==> config.mk <==
export PLATFORM = asap7
export DESIGN_NAME = addsub_share_arbiter_flat
export DESIGN_NICKNAME = d
export VERILOG_FILES = /design/src/rtl/addsub_share_arbiter_if.sv /design/src/rtl/addsub_share_arbiter.sv /design/src/flat_wrapper.sv
export SDC_FILE = /design/constraint.sdc
export NUM_CORES = 1
export LEC_CHECK = 0
export ABC_AREA = 1
export BUFFER_PORTS_ARGS = -buffer_cell BUFx2_ASAP7_75t_R
export CAP_MARGIN = 10
export CORE_ASPECT_RATIO = 1.75
export CORE_MARGIN = 0.5
export CORE_UTILIZATION = 49
export CORNER = BC
export CTS_CLUSTER_SIZE = 8
export DETAILED_ROUTE_END_ITERATION = 8
export PLACE_DENSITY = 0.79
export SETUP_SLACK_MARGIN = 50.0
export SYNTH_ARGS = -nofsm -noshare
export SYNTH_HDL_FRONTEND = slang
export SYNTH_SLANG_ARGS = --single-unit
==> constraint.sdc <==
# times in ps, capacitances in fF
create_clock -name clk -period 310 [get_ports clk]
set_clock_uncertainty 20 [all_clocks]
set_input_delay 0 -clock clk [delete_from_list [all_inputs] [get_ports clk]]
set_output_delay 0 -clock clk [all_outputs]
set_load 1 [all_outputs]
==> src/rtl/addsub_share_arbiter_if.sv <==
// Request/response bundle for the shared add/sub unit. The master side is the
// requesters plus the response consumer; the slave side is the arbiter.
interface addsub_share_arbiter_if #(
    parameter int WIDTH = 4
);
    logic             req0_valid;
    logic             req0_ready;
    logic [WIDTH-1:0] req0_a;
    logic [WIDTH-1:0] req0_b;
    logic             req0_sub;

    logic             req1_valid;
    logic             req1_ready;
    logic [WIDTH-1:0] req1_a;
    logic [WIDTH-1:0] req1_b;
    logic             req1_sub;

    logic             rsp_valid;
    logic             rsp_ready;
    logic             rsp_id;
    logic [WIDTH-1:0] rsp_result;
    logic             rsp_cout;
    logic             rsp_ovf;

    modport master (
        output req0_valid, req0_a, req0_b, req0_sub,
        output req1_valid, req1_a, req1_b, req1_sub,
        output rsp_ready,
        input  req0_ready, req1_ready,
        input  rsp_valid, rsp_id, rsp_result, rsp_cout, rsp_ovf
    );

    modport slave (
        input  req0_valid, req0_a, req0_b, req0_sub,
        input  req1_valid, req1_a, req1_b, req1_sub,
        input  rsp_ready,
        output req0_ready, req1_ready,
        output rsp_valid, rsp_id, rsp_result, rsp_cout, rsp_ovf
    );
endinterface

==> src/rtl/addsub_share_arbiter.sv <==
// Round-robin arbiter sharing one registered add/sub unit between two
// requesters; IDLE -> EXEC -> RESP, one operation in flight at a time.
module addsub_share_arbiter #(
    parameter int WIDTH = 4
) (
    input  logic                  clk,
    input  logic                  rst,
    addsub_share_arbiter_if.slave bus
);
    typedef enum logic [1:0] {
        S_IDLE = 2'd0,
        S_EXEC = 2'd1,
        S_RESP = 2'd2
    } state_t;

    state_t           r_state;
    logic             r_last_grant;
    logic [WIDTH-1:0] r_a;
    logic [WIDTH-1:0] r_b;
    logic             r_sub;
    logic             r_id;

    logic             r_rsp_valid;
    logic             r_rsp_id;
    logic [WIDTH-1:0] r_rsp_result;
    logic             r_rsp_cout;
    logic             r_rsp_ovf;

    logic             w_grant_id;
    logic             w_idle;
    logic             w_ready0;
    logic             w_ready1;
    logic             w_accept;
    logic [WIDTH-1:0] w_a_sel;
    logic [WIDTH-1:0] w_b_sel;
    logic             w_sub_sel;
    logic [WIDTH-1:0] w_b_eff;
    logic [WIDTH:0]   w_sum;
    logic             w_carry_into_msb;

    // With both requesters pending, the one not served last wins.
    always_comb begin
        w_grant_id = bus.req1_valid;
        if (bus.req0_valid && bus.req1_valid) begin
            w_grant_id = ~r_last_grant;
        end
    end

    // Ready is gated by rst so it reads 0 for the whole reset interval.
    assign w_idle   = (r_state == S_IDLE) && !rst;
    assign w_ready0 = w_idle && bus.req0_valid && !w_grant_id;
    assign w_ready1 = w_idle && bus.req1_valid &&  w_grant_id;
    assign w_accept = w_ready0 || w_ready1;

    assign bus.req0_ready = w_ready0;
    assign bus.req1_ready = w_ready1;

    always_comb begin
        w_a_sel   = bus.req0_a;
        w_b_sel   = bus.req0_b;
        w_sub_sel = bus.req0_sub;
        if (w_grant_id) begin
            w_a_sel   = bus.req1_a;
            w_b_sel   = bus.req1_b;
            w_sub_sel = bus.req1_sub;
        end
    end

    // Subtraction as A + ~B + 1; the MSB carry-in is recovered from the MSB sum bit.
    assign w_b_eff          = r_b ^ {WIDTH{r_sub}};
    assign w_sum            = {1'b0, r_a} + {1'b0, w_b_eff} + {{WIDTH{1'b0}}, r_sub};
    assign w_carry_into_msb = w_sum[WIDTH-1] ^ r_a[WIDTH-1] ^ w_b_eff[WIDTH-1];

    always_ff @(posedge clk or posedge rst) begin
        if (rst) begin
            r_state      <= S_IDLE;
            r_last_grant <= 1'b1;
            r_a          <= '0;
            r_b          <= '0;
            r_sub        <= 1'b0;
            r_id         <= 1'b0;
            r_rsp_valid  <= 1'b0;
            r_rsp_id     <= 1'b0;
            r_rsp_result <= '0;
            r_rsp_cout   <= 1'b0;
            r_rsp_ovf    <= 1'b0;
        end else begin
            case (r_state)
                S_IDLE: begin
                    if (w_accept) begin
                        r_a          <= w_a_sel;
                        r_b          <= w_b_sel;
                        r_sub        <= w_sub_sel;
                        r_id         <= w_grant_id;
                        r_last_grant <= w_grant_id;
                        r_state      <= S_EXEC;
                    end
                end
                S_EXEC: begin
                    r_rsp_result <= w_sum[WIDTH-1:0];
                    r_rsp_cout   <= w_sum[WIDTH];
                    r_rsp_ovf    <= w_carry_into_msb ^ w_sum[WIDTH];
                    r_rsp_id     <= r_id;
                    r_rsp_valid  <= 1'b1;
                    r_state      <= S_RESP;
                end
                S_RESP: begin
                    if (bus.rsp_ready) begin
                        r_rsp_valid <= 1'b0;
                        r_state     <= S_IDLE;
                    end
                end
                default: begin
                    r_rsp_valid <= 1'b0;
                    r_state     <= S_IDLE;
                end
            endcase
        end
    end

    assign bus.rsp_valid  = r_rsp_valid;
    assign bus.rsp_id     = r_rsp_id;
    assign bus.rsp_result = r_rsp_result;
    assign bus.rsp_cout   = r_rsp_cout;
    assign bus.rsp_ovf    = r_rsp_ovf;
endmodule

==> src/flat_wrapper.sv <==
// flat-port wrapper written by rule: the top's interface ports become plain ports
module addsub_share_arbiter_flat 
#(
    parameter int WIDTH = 4
)
  (clk, rst, bus_req0_valid, bus_req0_a, bus_req0_b, bus_req0_sub, bus_req1_valid, bus_req1_a, bus_req1_b, bus_req1_sub, bus_rsp_ready, bus_req0_ready, bus_req1_ready, bus_rsp_valid, bus_rsp_id, bus_rsp_result, bus_rsp_cout, bus_rsp_ovf);
  addsub_share_arbiter_if #(.WIDTH(WIDTH)) bus_i ();
  input  logic clk;
  input  logic rst;
  input wire logic [$bits(bus_i.req0_valid)-1:0] bus_req0_valid;
  input wire logic [$bits(bus_i.req0_a)-1:0] bus_req0_a;
  input wire logic [$bits(bus_i.req0_b)-1:0] bus_req0_b;
  input wire logic [$bits(bus_i.req0_sub)-1:0] bus_req0_sub;
  input wire logic [$bits(bus_i.req1_valid)-1:0] bus_req1_valid;
  input wire logic [$bits(bus_i.req1_a)-1:0] bus_req1_a;
  input wire logic [$bits(bus_i.req1_b)-1:0] bus_req1_b;
  input wire logic [$bits(bus_i.req1_sub)-1:0] bus_req1_sub;
  input wire logic [$bits(bus_i.rsp_ready)-1:0] bus_rsp_ready;
  output wire logic [$bits(bus_i.req0_ready)-1:0] bus_req0_ready;
  output wire logic [$bits(bus_i.req1_ready)-1:0] bus_req1_ready;
  output wire logic [$bits(bus_i.rsp_valid)-1:0] bus_rsp_valid;
  output wire logic [$bits(bus_i.rsp_id)-1:0] bus_rsp_id;
  output wire logic [$bits(bus_i.rsp_result)-1:0] bus_rsp_result;
  output wire logic [$bits(bus_i.rsp_cout)-1:0] bus_rsp_cout;
  output wire logic [$bits(bus_i.rsp_ovf)-1:0] bus_rsp_ovf;
  assign bus_i.req0_valid = bus_req0_valid;
  assign bus_i.req0_a = bus_req0_a;
  assign bus_i.req0_b = bus_req0_b;
  assign bus_i.req0_sub = bus_req0_sub;
  assign bus_i.req1_valid = bus_req1_valid;
  assign bus_i.req1_a = bus_req1_a;
  assign bus_i.req1_b = bus_req1_b;
  assign bus_i.req1_sub = bus_req1_sub;
  assign bus_i.rsp_ready = bus_rsp_ready;
  assign bus_req0_ready = bus_i.req0_ready;
  assign bus_req1_ready = bus_i.req1_ready;
  assign bus_rsp_valid = bus_i.rsp_valid;
  assign bus_rsp_id = bus_i.rsp_id;
  assign bus_rsp_result = bus_i.rsp_result;
  assign bus_rsp_cout = bus_i.rsp_cout;
  assign bus_rsp_ovf = bus_i.rsp_ovf;
  addsub_share_arbiter #(.WIDTH(WIDTH)) u_core (.clk(clk), .rst(rst), .bus(bus_i));
endmodule
* Word-level counts from Yosys, hierarchy flattened
Cells that the tools add are included.
Storage, ports and cells: bits in read-only memories 0, memories kept 0, bits in latches 0, RAM bits 0, register bits after elaboration 21
Operators by class: eq/ne operators 4, reduce and logical (&&, ||, !) cells 13, divide/modulo/power cells 0, $add $sub $neg 2, order comparisons 0, multiply operators 0, multiplexer cells 9, bitwise logic cells 6, shift operators 0
Operator list (count):
- $mux 4 | 2
- $logic_and 1x1->1 | 6
- $pmux 2 s3 | 1
- $reduce_and 2->1 | 3
- $add 4x4->5 | 1
- $add 5x1->5 | 1
- $mux 2 | 2
- $xor 4x4->4 | 1
- $mux 1 | 3
- $pmux 1 s3 | 1
- $xor 1x1->1 | 3
- $eq 2x1->1 const B | 1
- $eq 2x2->1 const B | 1
- $logic_not 1->1 | 2
- $logic_not 2->1 | 1
- $ne 2x1->1 const B | 1
- $ne 2x2->1 const B | 1
- $not 1->1 | 2
- $logic_or 1x1->1 | 1

* Logic depth before layout (Yosys ltp)
Gate-level depths: netlist of run 1.
depth in word-level cells 7, depth in mapped cells 11

* Worst setup path after synthesis of run 1
OpenSTA, ideal clock, no wires.
path type register -> register, start point register u_core.r_b[0], end point register u_core.r_rsp_ovf (netlist: u_core.bus.rsp_ovf), cell stages (with the launch flop) 11, slack 73.9 ps, period minus slack after synthesis 236.1 ps, required time 284.1 ps, path buffers 0, arrival 210.2 ps, cell sequence DFFASRHQNx1 NOR2x1 AO21x1 FAx1 INVx1 FAx1 INVx1 NAND2x2 OAI21x1 AOI21x1 NOR2x1
On the way: word-level cells in the longest chain between the ends 6
RTL lines:
- from (decl) | RTL line addsub_share_arbiter.sv:19 | logic [WIDTH-1:0] r_b;
- from (signal assigned) | RTL line addsub_share_arbiter.sv:92 | r_b <= w_b_sel;
- $xor 4x4->4 * | RTL line addsub_share_arbiter.sv:70 | assign w_b_eff = r_b ^ {WIDTH{r_sub}};
- $add 4x4->5 * | RTL line addsub_share_arbiter.sv:71 | assign w_sum = {1'b0, r_a} + {1'b0, w_b_eff} + {{WIDTH{1'b0}}, r_sub};
- $add 5x1->5 * | RTL line addsub_share_arbiter.sv:71
- $xor 1x1->1 (2 in a row) | RTL line addsub_share_arbiter.sv:72 | assign w_carry_into_msb = w_sum[WIDTH-1] ^ r_a[WIDTH-1] ^ w_b_eff[WIDTH-1];
- $xor 1x1->1 * | RTL line addsub_share_arbiter.sv:102 | r_rsp_ovf <= w_carry_into_msb ^ w_sum[WIDTH];
- to (signal assigned) | RTL line addsub_share_arbiter.sv:102
- to (decl) | RTL line addsub_share_arbiter.sv:27 | logic r_rsp_ovf;
Every way passes the cells marked *; elsewhere a longest branch is shown, timed or not. A chain may end at the register's enable or synchronous reset.

* Worst setup path after layout of run 1
Ends and elaborated chain as after synthesis.

==> impl_metrics.csv, run 1 <==
group,metric,value,unit
clock_tree,htreeDepth,1,
detailed_routing,drc,0,
setup_path,crit_type,"flop to flop",
sta,period_share,80.4,%
job,drv_cap,0,
setup_path,worst_setup_path_end_kind,"flop",
detailed_routing,wl_m3,204,um
yosys,avgSynthCellArea,0.133,sq um
clock_tree,clockRootBuffer,"BUFx2",
final_layout,mostFrequentLayoutCells,"84 x BUFx2, 28 x NOR2x1, 26 x INVx1, 21 x DFFASRHQNx1, 21 x TIEHIx1",
detailed_routing,wl_per_cell,1.09,um
sta,hold_viol,0,
placement,routabilityCongestion,0.482,
setup_path,max_stage_delay,53,ps
yosys,synth_seq_cells,21,
detailed_routing,dr_wl_m4,17,um
placement,hpwl,242,um
yosys,synth_cells,144,
detailed_routing,drtIter0Drc,5,
clock_tree,cts_buffer_depth,2,
grt,grt_pass1_wl,604,um
setup_path,critPathLaunchType,"flop",
sta,drv_slew,0,
sta,period_minus_slack,249,ps
sta,worstMarginPinSlew,131,ps
clock_tree,clk_pin_slew,26,ps
sta,hold_slack,5.11,ps
grt,grt_usage,8.57,%
detailed_routing,dr.pass1.iters,2,
final_layout,finalNetCount,272,
grt,first_global_vias,1558,
final_layout,syn2layout_area_growth,44.2,%
detailed_routing,ant_nets,0,
sta,setup_viol_count_final,0,
die,die_area,52.9,sq um
worst_hold_path,min_path_type,"primary input to flop",
setup_path,cp_slowest_cell,"DFFASRHQNx1",
grt,grt-ovfl-total,0,
placement,port_buffers,32,
pwr,power,678,uW
die,fp-row-count,30,
yosys,yosysUniqueCellTypes,25,
final_layout,drive_above_1_share,46.3,%
yosys,yosysWarnings,1,
die,initial_core_util,50.7,%
detailed_routing,vias,1491,
grt,grt_max_degree,22,
run_status,outcome,"completed",
sta,setup-tns-final,0,ps
pwr,leakagePower,12.8,nW
sta,slew_headroom,59.2,%
detailed_routing,via_per_inst,4.87,
clock_tree,clkSinkCount,21,
yosys,syn_area,19.1,sq um
detailed_routing,wl_m2,100,um
setup_path,path_cells,"NOR2x1 -> AO21x1 -> FAx1 -> INVx1 -> FAx1 -> INVx1 -> NAND2x2 -> OAI21x1 -> AOI21x1 -> NOR2x1",
die,fp.dieH,9.26,um
pwr,ir_drop,0.00905,V
detailed_routing,totalWireLength,335,um
setup_path,reg2reg_slack,61,ps
setup_path,critPathArrivalTime,261,ps
clock_tree,clock_latency,34,ps
sta,timing.fmax,4010,MHz
die,ios,33,
die,die_w,5.72,um
clock_tree,cts_tree,"done",
setup_path,required,322,ps
die,core,37.6,sq um
pwr,p_per_area,24600,mW/mm^2
clock_tree,cts_buffers,3,
yosys,yosysSeqAreaShare,41.7,%
sta,rsz0062_at_grt,"no",
final_layout,layout_commonest_cell,"BUFx2",
final_layout,diodes,0,
setup_path,crit_fanout,4,
area by class of cell:
type / count / area (sq um)
fillers: 204 / 10.1
multi-input cells: 86 / 9.04
flip-flops and latches: 21 / 7.96
repair buffers: 83 / 6.09
well taps: 60 / 1.75
inverters: 31 / 1.47
tie cells: 21 / 0.919
clock buffers: 4 / 0.292
through the flow:
| step | worst slack (ps) | util [%] | cells | area (sq um) |
|---|---|---|---|---|
| CTS | 56.2 | 72.7 | 304 | 27.4 |
| floorplan | 73.9 | - | 164 | 20.0 |
| detailed placement | 57.6 | 62.6 | 252 | 23.6 |
| global placement | 63.2 | 62.6 | 252 | 23.6 |
| finish | 60.8 | 73.2 | 306 | 27.5 |
| global route | 51.9 | 73.2 | 306 | 27.5 |
timing repair:
item | CTS | global route
resized for setup | 0 | 0
setup endpoints to repair | 0 | 1
setup buffers | 0 | 2
hold buffers | 48 | 0
hold endpoints to repair | 35 | 0
cell usage after synthesis:
cell	count	area (sq um)
AO21x1	15	1.31
AND2x4	1	0.146
BUFx3	1	0.0875
BUFx6f	2	0.292
TIEHIx1	1	0.0437
XNOR2x1	1	0.175
OAI21x1	10	1.17
AOI21x1	5	0.583
INVx1	26	1.14
NAND2x1	2	0.175
BUFx2	1	0.0729
AO21x2	7	0.714
BUFx4f	1	0.117
NOR2x1	28	2.45
XNOR2x2	1	0.160
AND2x2	3	0.262
FAx1	2	0.408
NAND2x2	3	0.437
AND4x1	1	0.102
INVx2	3	0.175
OA21x2	3	0.306
INVx4	1	0.0875
INVx3	1	0.0729
XOR2x2	4	0.642
DFFASRHQNx1	21	7.96
final timing paths:
path	from	endpoint	cells past startpoint
worst max-delay path	u_core.r_b[0]$_DFFE_PP0P_	u_core.bus.rsp_ovf$_DFFE_PP0P_	10
worst max register to register	u_core.r_b[0]$_DFFE_PP0P_	u_core.bus.rsp_ovf$_DFFE_PP0P_	10
max in group asynchronous	rst	u_core.r_last_grant$_DFFE_PP1P_	6
worst min-delay path	bus_req1_sub	u_core.r_sub$_DFFE_PP0P_	7
min in group asynchronous	rst	u_core.bus.rsp_valid$_DFFE_PP0P_	6
worst min register to register	u_core.bus.rsp_cout$_DFFE_PP0P_	u_core.bus.rsp_cout$_DFFE_PP0P_	1
state kept, by name (all words and copies together) (netlist names):
| signal | count |
|---|---|
| u_core.r_state | 2 |
| u_core.r_id | 1 |
| u_core.r_last_grant | 1 |
| u_core.r_a | 4 |
| u_core.bus.rsp_valid | 1 |
| u_core.bus.rsp_result | 4 |
| u_core.r_b | 4 |
| u_core.r_sub | 1 |
| u_core.bus.rsp_id | 1 |
| u_core.bus.rsp_ovf | 1 |
| u_core.bus.rsp_cout | 1 |
critical path: cells and delay by family (launching register included):
kind,cells,cell delay (ps)
compound gates,3,44
buf+inv,2,34
simple gates,3,41
fa+ha+maj,2,52
flops,1,53
cell families after synthesis:
kind of cell | share of synthesized area [%]
AND/OR/NAND/NOR | 18.7
AO/OA/AOI/OAI | 21.4
other | 0.229
adder cells (fa/ha/maj) | 2.14
flip-flops | 41.7
buffers and inverters | 10.7
XOR/XNOR | 5.12
power by group:
| group | total, mW | switching [mW] | internal, mW |
|---|---|---|---|
| Combinational | 0.419 | 0.202 | 0.217 |
| Clock | 0.0471 | 0.0298 | 0.0173 |
| Sequential | 0.212 | 0.0453 | 0.167 |
| Total | 0.678 | 0.277 | 0.402 |
layer usage:
layer / global-route usage [%] / share of wire [%]
M7: 0 / 0
M6: 0 / 0
M5: 2.90 / 3.3
M4: 2.03 / 5.1
M3: 20.7 / 61
M2: 15.1 / 30
No activity file was read; power rests on OpenSTA's default activity.
==> run 2: changes to the inputs <==
- ABC_AREA: 1 -> 0
- clock period: 310 -> 230 ps (I/O delays scaled with it)
==> impl_metrics.csv, run 2 <==
group,metric,value,unit
run_status,outcome,"finished, violations left",
run_status,violations,"negative setup slack",
final_layout,drive_above_1_share,60.1,%
die,ios,33,
die,core,37.6,sq um
yosys,synth_cells,130,
sta,hold_slack,1.68,ps
detailed_routing,wl_m3,250,um
clock_tree,clock_latency,34,ps
pwr,power_switching,343,uW
clock_tree,cts_tree,"done",
setup_path,r2r-end,"u_core.bus.rsp_result[3]$_DFFE_PP0P_",
detailed_routing,wl_m2,108,um
detailed_routing,wl_per_cell,1.30,um
final_layout,nFillCells,169,
setup_path,crit_type,"flop to flop",
final_layout,mostFrequentLayoutCells,"88 x BUFx2, 21 x DFFASRHQNx1, 21 x TIEHIx1, 17 x INVx1, 15 x BUFx3",
clock_tree,clkSinkCount,21,
yosys,syn_area,19.2,sq um
pwr,netSwitchingFraction,36.8,%
sta,worstMarginPinSlew,49.2,ps
setup_path,r2r-start,"u_core.r_a[0]$_DFFE_PP0P_",
pwr,p_clk_share,6.9,%
setup_path,reg2regPathDepth,8,
detailed_routing,via_per_inst,5.22,
clock_tree,cts_buffer_depth,2,
final_layout,final_cells,308,
sta,setup_viol_count_final,1,
yosys,synth_ff_type,"DFFASRHQNx1",
sta,timing.fmax,4340,MHz
detailed_routing,totalWireLength,399,um
yosys,yosysUniqueCellTypes,27,
die,initial_core_util,50.9,%
sta,hold_viol,0,
sta,worst_slack,-0.435,ps
placement,port_buffers,32,
final_layout,diodes,0,
placement,dp.cells,245,
placement,dp_slack,2.84,ps
sta,period_share,100,%
detailed_routing,vias,1607,
worst_hold_path,holdPathStages,5,
clock_tree,cts_buffers,3,
sta,slew_headroom,84.6,%
clock_tree,clk_pin_slew,26,ps
yosys,synthArstFlopShare,100,%
detailed_routing,dr.pass1.iters,2,
sta,drv_slew,0,
setup_path,critPathArrivalTime,233,ps
sta,rsz0062_at_grt,"yes",
setup_path,crit_fanout,2,
yosys,yosys-top-cells-area,"DFFASRHQNx1 42%, OA21x2 6.9%, AOI21x1 6.7%",
clock_tree,htreeDepth,1,
grt,grt_max_degree,22,
clock_tree,clockRootBuffer,"BUFx2",
detailed_routing,drc,0,
pwr,power_frac_seq,29.9,%
yosys,synth_seq_cells,21,
setup_path,required,233,ps
placement,routabilityCongestion,0.520,
die,fp.dieH,9.27,um
pwr,leakagePower,15.2,nW
yosys,avgSynthCellArea,0.147,sq um
job,drv_cap,0,
yosys,synthMostInstantiatedCell,"DFFASRHQNx1",
worst_hold_path,hp-start,"bus_req1_a[2]",
placement,hpwl,256,um
setup_path,worst_setup_path_end_kind,"flop",
grt,first_global_vias,1655,
detailed_routing,ant_nets,0,
final_layout,finalNetCount,274,
grt,grt_usage,9.62,%
pwr,power,931,uW
final_layout,syn2layout_area_growth,52.1,%
worst_hold_path,min_path_type,"primary input to flop",
detailed_routing,dr_wl_m4,22,um
yosys,synth_top_area_share,41.6,%
yosys,ys_top_cells_by_count,"21 x DFFASRHQNx1, 18 x INVx1, 13 x OA21x2",
worst_hold_path,holdPathEnd,"u_core.r_a[2]$_DFFE_PP0P_",
die,die_w,5.73,um
yosys,yosysSeqAreaShare,41.6,%
grt,grt-ovfl-total,0,
grt,grt_pass1_wl,669,um
sta,period_minus_slack,230,ps
setup_path,critPathLaunchType,"flop",
yosys,yosysTopAreaCell,"DFFASRHQNx1",
setup_path,reg2reg_slack,-0.4,ps
detailed_routing,drtIter0Drc,12,
die,fp-row-count,30,
final_layout,layout_commonest_cell,"BUFx2",
sta,setup-tns-final,-0.435,ps
pwr,p_int,588,uW
die,die_area,53.1,sq um
pwr,p_per_area,31900,mW/mm^2
detailed_routing,top_layer_used,"M5",
yosys,yosysWarnings,1,
pwr,pwr-share-comb,63.2,%
pwr,ir_drop,0.0111,V
run 2: power groups by stage:
stage / Clock, mW / Combinational, mW / Sequential (mW)
6_report: 0.0645 / 0.588 / 0.278
5_1_grt: 0.0688 / 0.609 / 0.282
4_1_cts: 0.0658 / 0.580 / 0.279
3_5_place_dp: 0 / 0.527 / 0.284
3_3_place_gp: 0 / 0.518 / 0.281
2_1_floorplan: 0 / 0.436 / 0.282
run 2: how the worst max path moves through the flow:
stage               slack [ps]                       from                                    to
finish                    -0.4  u_core.r_a[0]$_DFFE_PP0P_  u_core.bus.rsp_result[3]$_DFFE_PP0P_
global route                -7  u_core.r_a[0]$_DFFE_PP0P_  u_core.bus.rsp_result[3]$_DFFE_PP0P_
CTS                       -0.7  u_core.r_a[0]$_DFFE_PP0P_  u_core.bus.rsp_result[3]$_DFFE_PP0P_
detailed placement           3  u_core.r_a[0]$_DFFE_PP0P_  u_core.bus.rsp_result[3]$_DFFE_PP0P_
global placement             6  u_core.r_a[0]$_DFFE_PP0P_  u_core.bus.rsp_result[3]$_DFFE_PP0P_
floorplan                   -9   u_core.r_sub$_DFFE_PP0P_  u_core.bus.rsp_result[3]$_DFFE_PP0P_
run 2: cell families (layout without fill, tap and decap cells):
family                   Yosys count  in the layout  synth area share [%]
AO/OA/AOI/OAI                     47             47                  28.5
AND/OR/NAND/NOR                   27             27                  14.4
buffers and inverters             26            124                  8.14
flip-flops                        21             21                  41.6
XOR/XNOR                           6              6                  5.02
adder cells (fa/ha/maj)            2              2                  2.13
other                              1             21                 0.228
run 2: area by class of cell:
class	count	area (sq um)	share of cell area [%]
Multi-Input combinational cell	82	9.71	33.3
Sequential cell	21	7.96	27.3
Timing Repair Buffer	100	7.58	26.0
Tap cell	60	1.75	6.01
Inverter	20	0.919	3.15
Tie cell	21	0.919	3.15
Clock buffer	4	0.292	1.00
run 2: stage by stage:
| step | cell area [sq um] | util (%) |
|---|---|---|
| after global placement | 24.3 | 64.5 |
| after global routing | 29.1 | 77.4 |
| after CTS | 28.9 | 76.9 |
| after detailed placement | 24.3 | 64.5 |
| after floorplan | 20.0 | - |
| final | 29.1 | 77.4 |
run 2: critical path, stage by stage, from the launching register on:
cell         delay [ps]
DFFASRHQNx1          46
INVx1                10
OA21x2               21
FAx1                 21
INVx1                13
FAx1                 24
XNOR2x2              29
XNOR2x2              20
OA21x2               14
run 2: what timing repair did:
action                                  CTS  global route
pin swaps                                 2             1
setup buffers                             4             1
cloned                                    0             1
resized for setup                         2             2
endpoints found under the hold margin    35             0
endpoints found under the setup margin   15             8
hold buffers                             53             0
run 2: per-layer routing:
layer / vias up / GRT usage (%)
M7: - / 0
M6: 0 / 0
M5: 0 / 3.29
M4: 24 / 2.11
M3: 82 / 24.5
M2: 860 / 15.5
M1: 641 / -
==> run 3: changes to the inputs <==
==> constraint.sdc (replaced) <==
# times in ps, capacitances in fF
create_clock -name clk -period 230 [get_ports clk]
set_clock_uncertainty 20 [all_clocks]
set_input_delay 11.5 -clock clk [delete_from_list [all_inputs] [get_ports clk]]
set_output_delay 11.5 -clock clk [all_outputs]
set_load 1 [all_outputs]
==> impl_metrics.csv, run 3 (synthesized netlist as in run 2, its figures left out) <==
group,metric,value,unit
placement,dp.cells,245,
placement,placed_area,24.3,sq um
detailed_routing,wl_m2,106,um
grt,grt_usage,8.43,%
clock_tree,cts_buffers,3,
setup_path,critPathLaunchType,"flop",
placement,port_buffers,32,
final_layout,layout_commonest_cell,"BUFx2",
grt,grt_pass1_wl,591,um
sta,setup_viol_count_final,1,
sta,hold_viol,0,
sta,timing.fmax,4350,MHz
pwr,leakagePower,14.8,nW
grt,first_global_vias,1546,
detailed_routing,dr_wl_m4,15,um
sta,worst_slack,-0.149,ps
setup_path,crit_fanout,2,
clock_tree,htreeDepth,1,
detailed_routing,wl_m3,210,um
sta,rsz0062_at_grt,"yes",
final_layout,diodes,0,
placement,routabilityCongestion,0.520,
final_layout,drive_above_1_share,58.4,%
clock_tree,cts_buffer_depth,2,
sta,hold_slack,1.82,ps
sta,slew_headroom,85.6,%
clock_tree,cts_tree,"done",
detailed_routing,drtIter0Drc,28,
detailed_routing,wl_per_cell,1.20,um
detailed_routing,ant_nets,0,
detailed_routing,vias,1508,
run_status,outcome,"finished, violations left",
sta,worstMarginPinSlew,46.2,ps
pwr,p_per_area,32500,mW/mm^2
detailed_routing,totalWireLength,348,um
sta,drv_slew,0,
grt,grt_max_degree,22,
final_layout,final_cells,291,
final_layout,final_core_utilization,74.8,%
setup_path,critPathArrivalTime,233,ps
setup_path,startpoint,"u_core.r_a[0]$_DFFE_PP0P_",
die,initial_core_util,50.9,%
die,fp-row-count,30,
final_layout,finalNetCount,257,
final_layout,mostFrequentLayoutCells,"70 x BUFx2, 21 x DFFASRHQNx1, 21 x TIEHIx1, 16 x INVx1, 15 x BUFx3",
placement,hpwl,256,um
die,ios,33,
setup_path,reg2regPathDepth,8,
setup_path,worst_setup_path_end_kind,"flop",
job,drv_cap,0,
clock_tree,clock_latency,35,ps
die,fp.dieH,9.27,um
setup_path,reg2reg_slack,-0.1,ps
clock_tree,clk_pin_slew,26,ps
pwr,power,916,uW
setup_path,r2r-end,"u_core.bus.rsp_result[3]$_DFFE_PP0P_",
final_layout,nFillCells,187,
grt,grt-ovfl-total,0,
detailed_routing,dr.pass1.iters,4,
final_layout,syn2layout_area_growth,47.0,%
worst_hold_path,holdPathEnd,"u_core.r_b[1]$_DFFE_PP0P_",
worst_hold_path,holdPathStages,5,
detailed_routing,via_per_inst,5.18,
sta,period_minus_slack,230,ps
setup_path,crit_type,"flop to flop",
setup_path,required,233,ps
clock_tree,clkSinkCount,21,
detailed_routing,drc,0,
setup_path,r2r-start,"u_core.r_a[0]$_DFFE_PP0P_",
final_layout,final_area,28.2,sq um
die,die_w,5.73,um
worst_hold_path,min_path_type,"primary input to flop",
worst_hold_path,hp-start,"bus_req1_b[1]",
clock_tree,clockRootBuffer,"BUFx2",
die,die_area,53.1,sq um
pwr,ir_drop,0.0104,V
run_status,violations,"negative setup slack",
die,core,37.6,sq um
sta,period_share,100,%
run 3: area by class of cell:
cell class	instances	area (sq um)	share of cell area, %
inverters	20	0.933	3.31
tie cells	21	0.919	3.26
multi-input cells	82	9.89	35.1
well taps	60	1.75	6.21
clock buffers	4	0.292	1.04
repair buffers	83	6.42	22.8
flip-flops and latches	21	7.96	28.3
run 3: what timing repair did:
action | in CTS | in global routing
endpoints found under the setup margin | 15 | 7
hold endpoints to repair | 35 | 3
pin swaps | 2 | 4
hold buffers | 33 | 3
setup buffers | 4 | 2
resized for setup | 6 | 3
run 3: critical path, cell delays in order, from the launching register on:
cell and delay [ps]:
DFFASRHQNx1 46, INVx1 10, OA21x2 21, FAx1 21, INVx1 13, FAx1 23
XNOR2x2 29, XNOR2x2 20, OA21x2 14
run 3: per-layer routing:
layer  share of wire [%]  global-route usage [%]  vias to the layer above
M1                     -                       -                      607
M2                    30                    13.8                      817
M3                    60                    20.8                       63
M4                   4.3                    2.19                       21
M5                   4.0                    3.29                        0
M6                     0                       0                        0
M7                     0                       0                        -
run 3: metrics by stage:
step,TNS [ps],setup WS (ps)
after floorplan,-9.11,-9.11
after global placement,0,5.57
after detailed placement,0,2.84
after CTS,-0.697,-0.697
after global routing,-6.93,-6.93
final,-0.149,-0.149
run 3: worst max-delay path by stage:
stage                                      endpoint  slack [ps]
2_1_floorplan  u_core.bus.rsp_result[3]$_DFFE_PP0P_          -9
3_3_place_gp   u_core.bus.rsp_result[3]$_DFFE_PP0P_           6
3_5_place_dp   u_core.bus.rsp_result[3]$_DFFE_PP0P_           3
4_1_cts        u_core.bus.rsp_result[3]$_DFFE_PP0P_        -0.7
5_1_grt        u_core.bus.rsp_result[3]$_DFFE_PP0P_          -7
6_report       u_core.bus.rsp_result[3]$_DFFE_PP0P_        -0.1
run 3: power breakdown:
group / switching (mW) / total [mW] / internal [mW]
Sequential: 0.0470 / 0.278 / 0.231
Combinational: 0.251 / 0.572 / 0.321
Clock: 0.0423 / 0.0656 / 0.0233
Total: 0.340 / 0.916 / 0.576
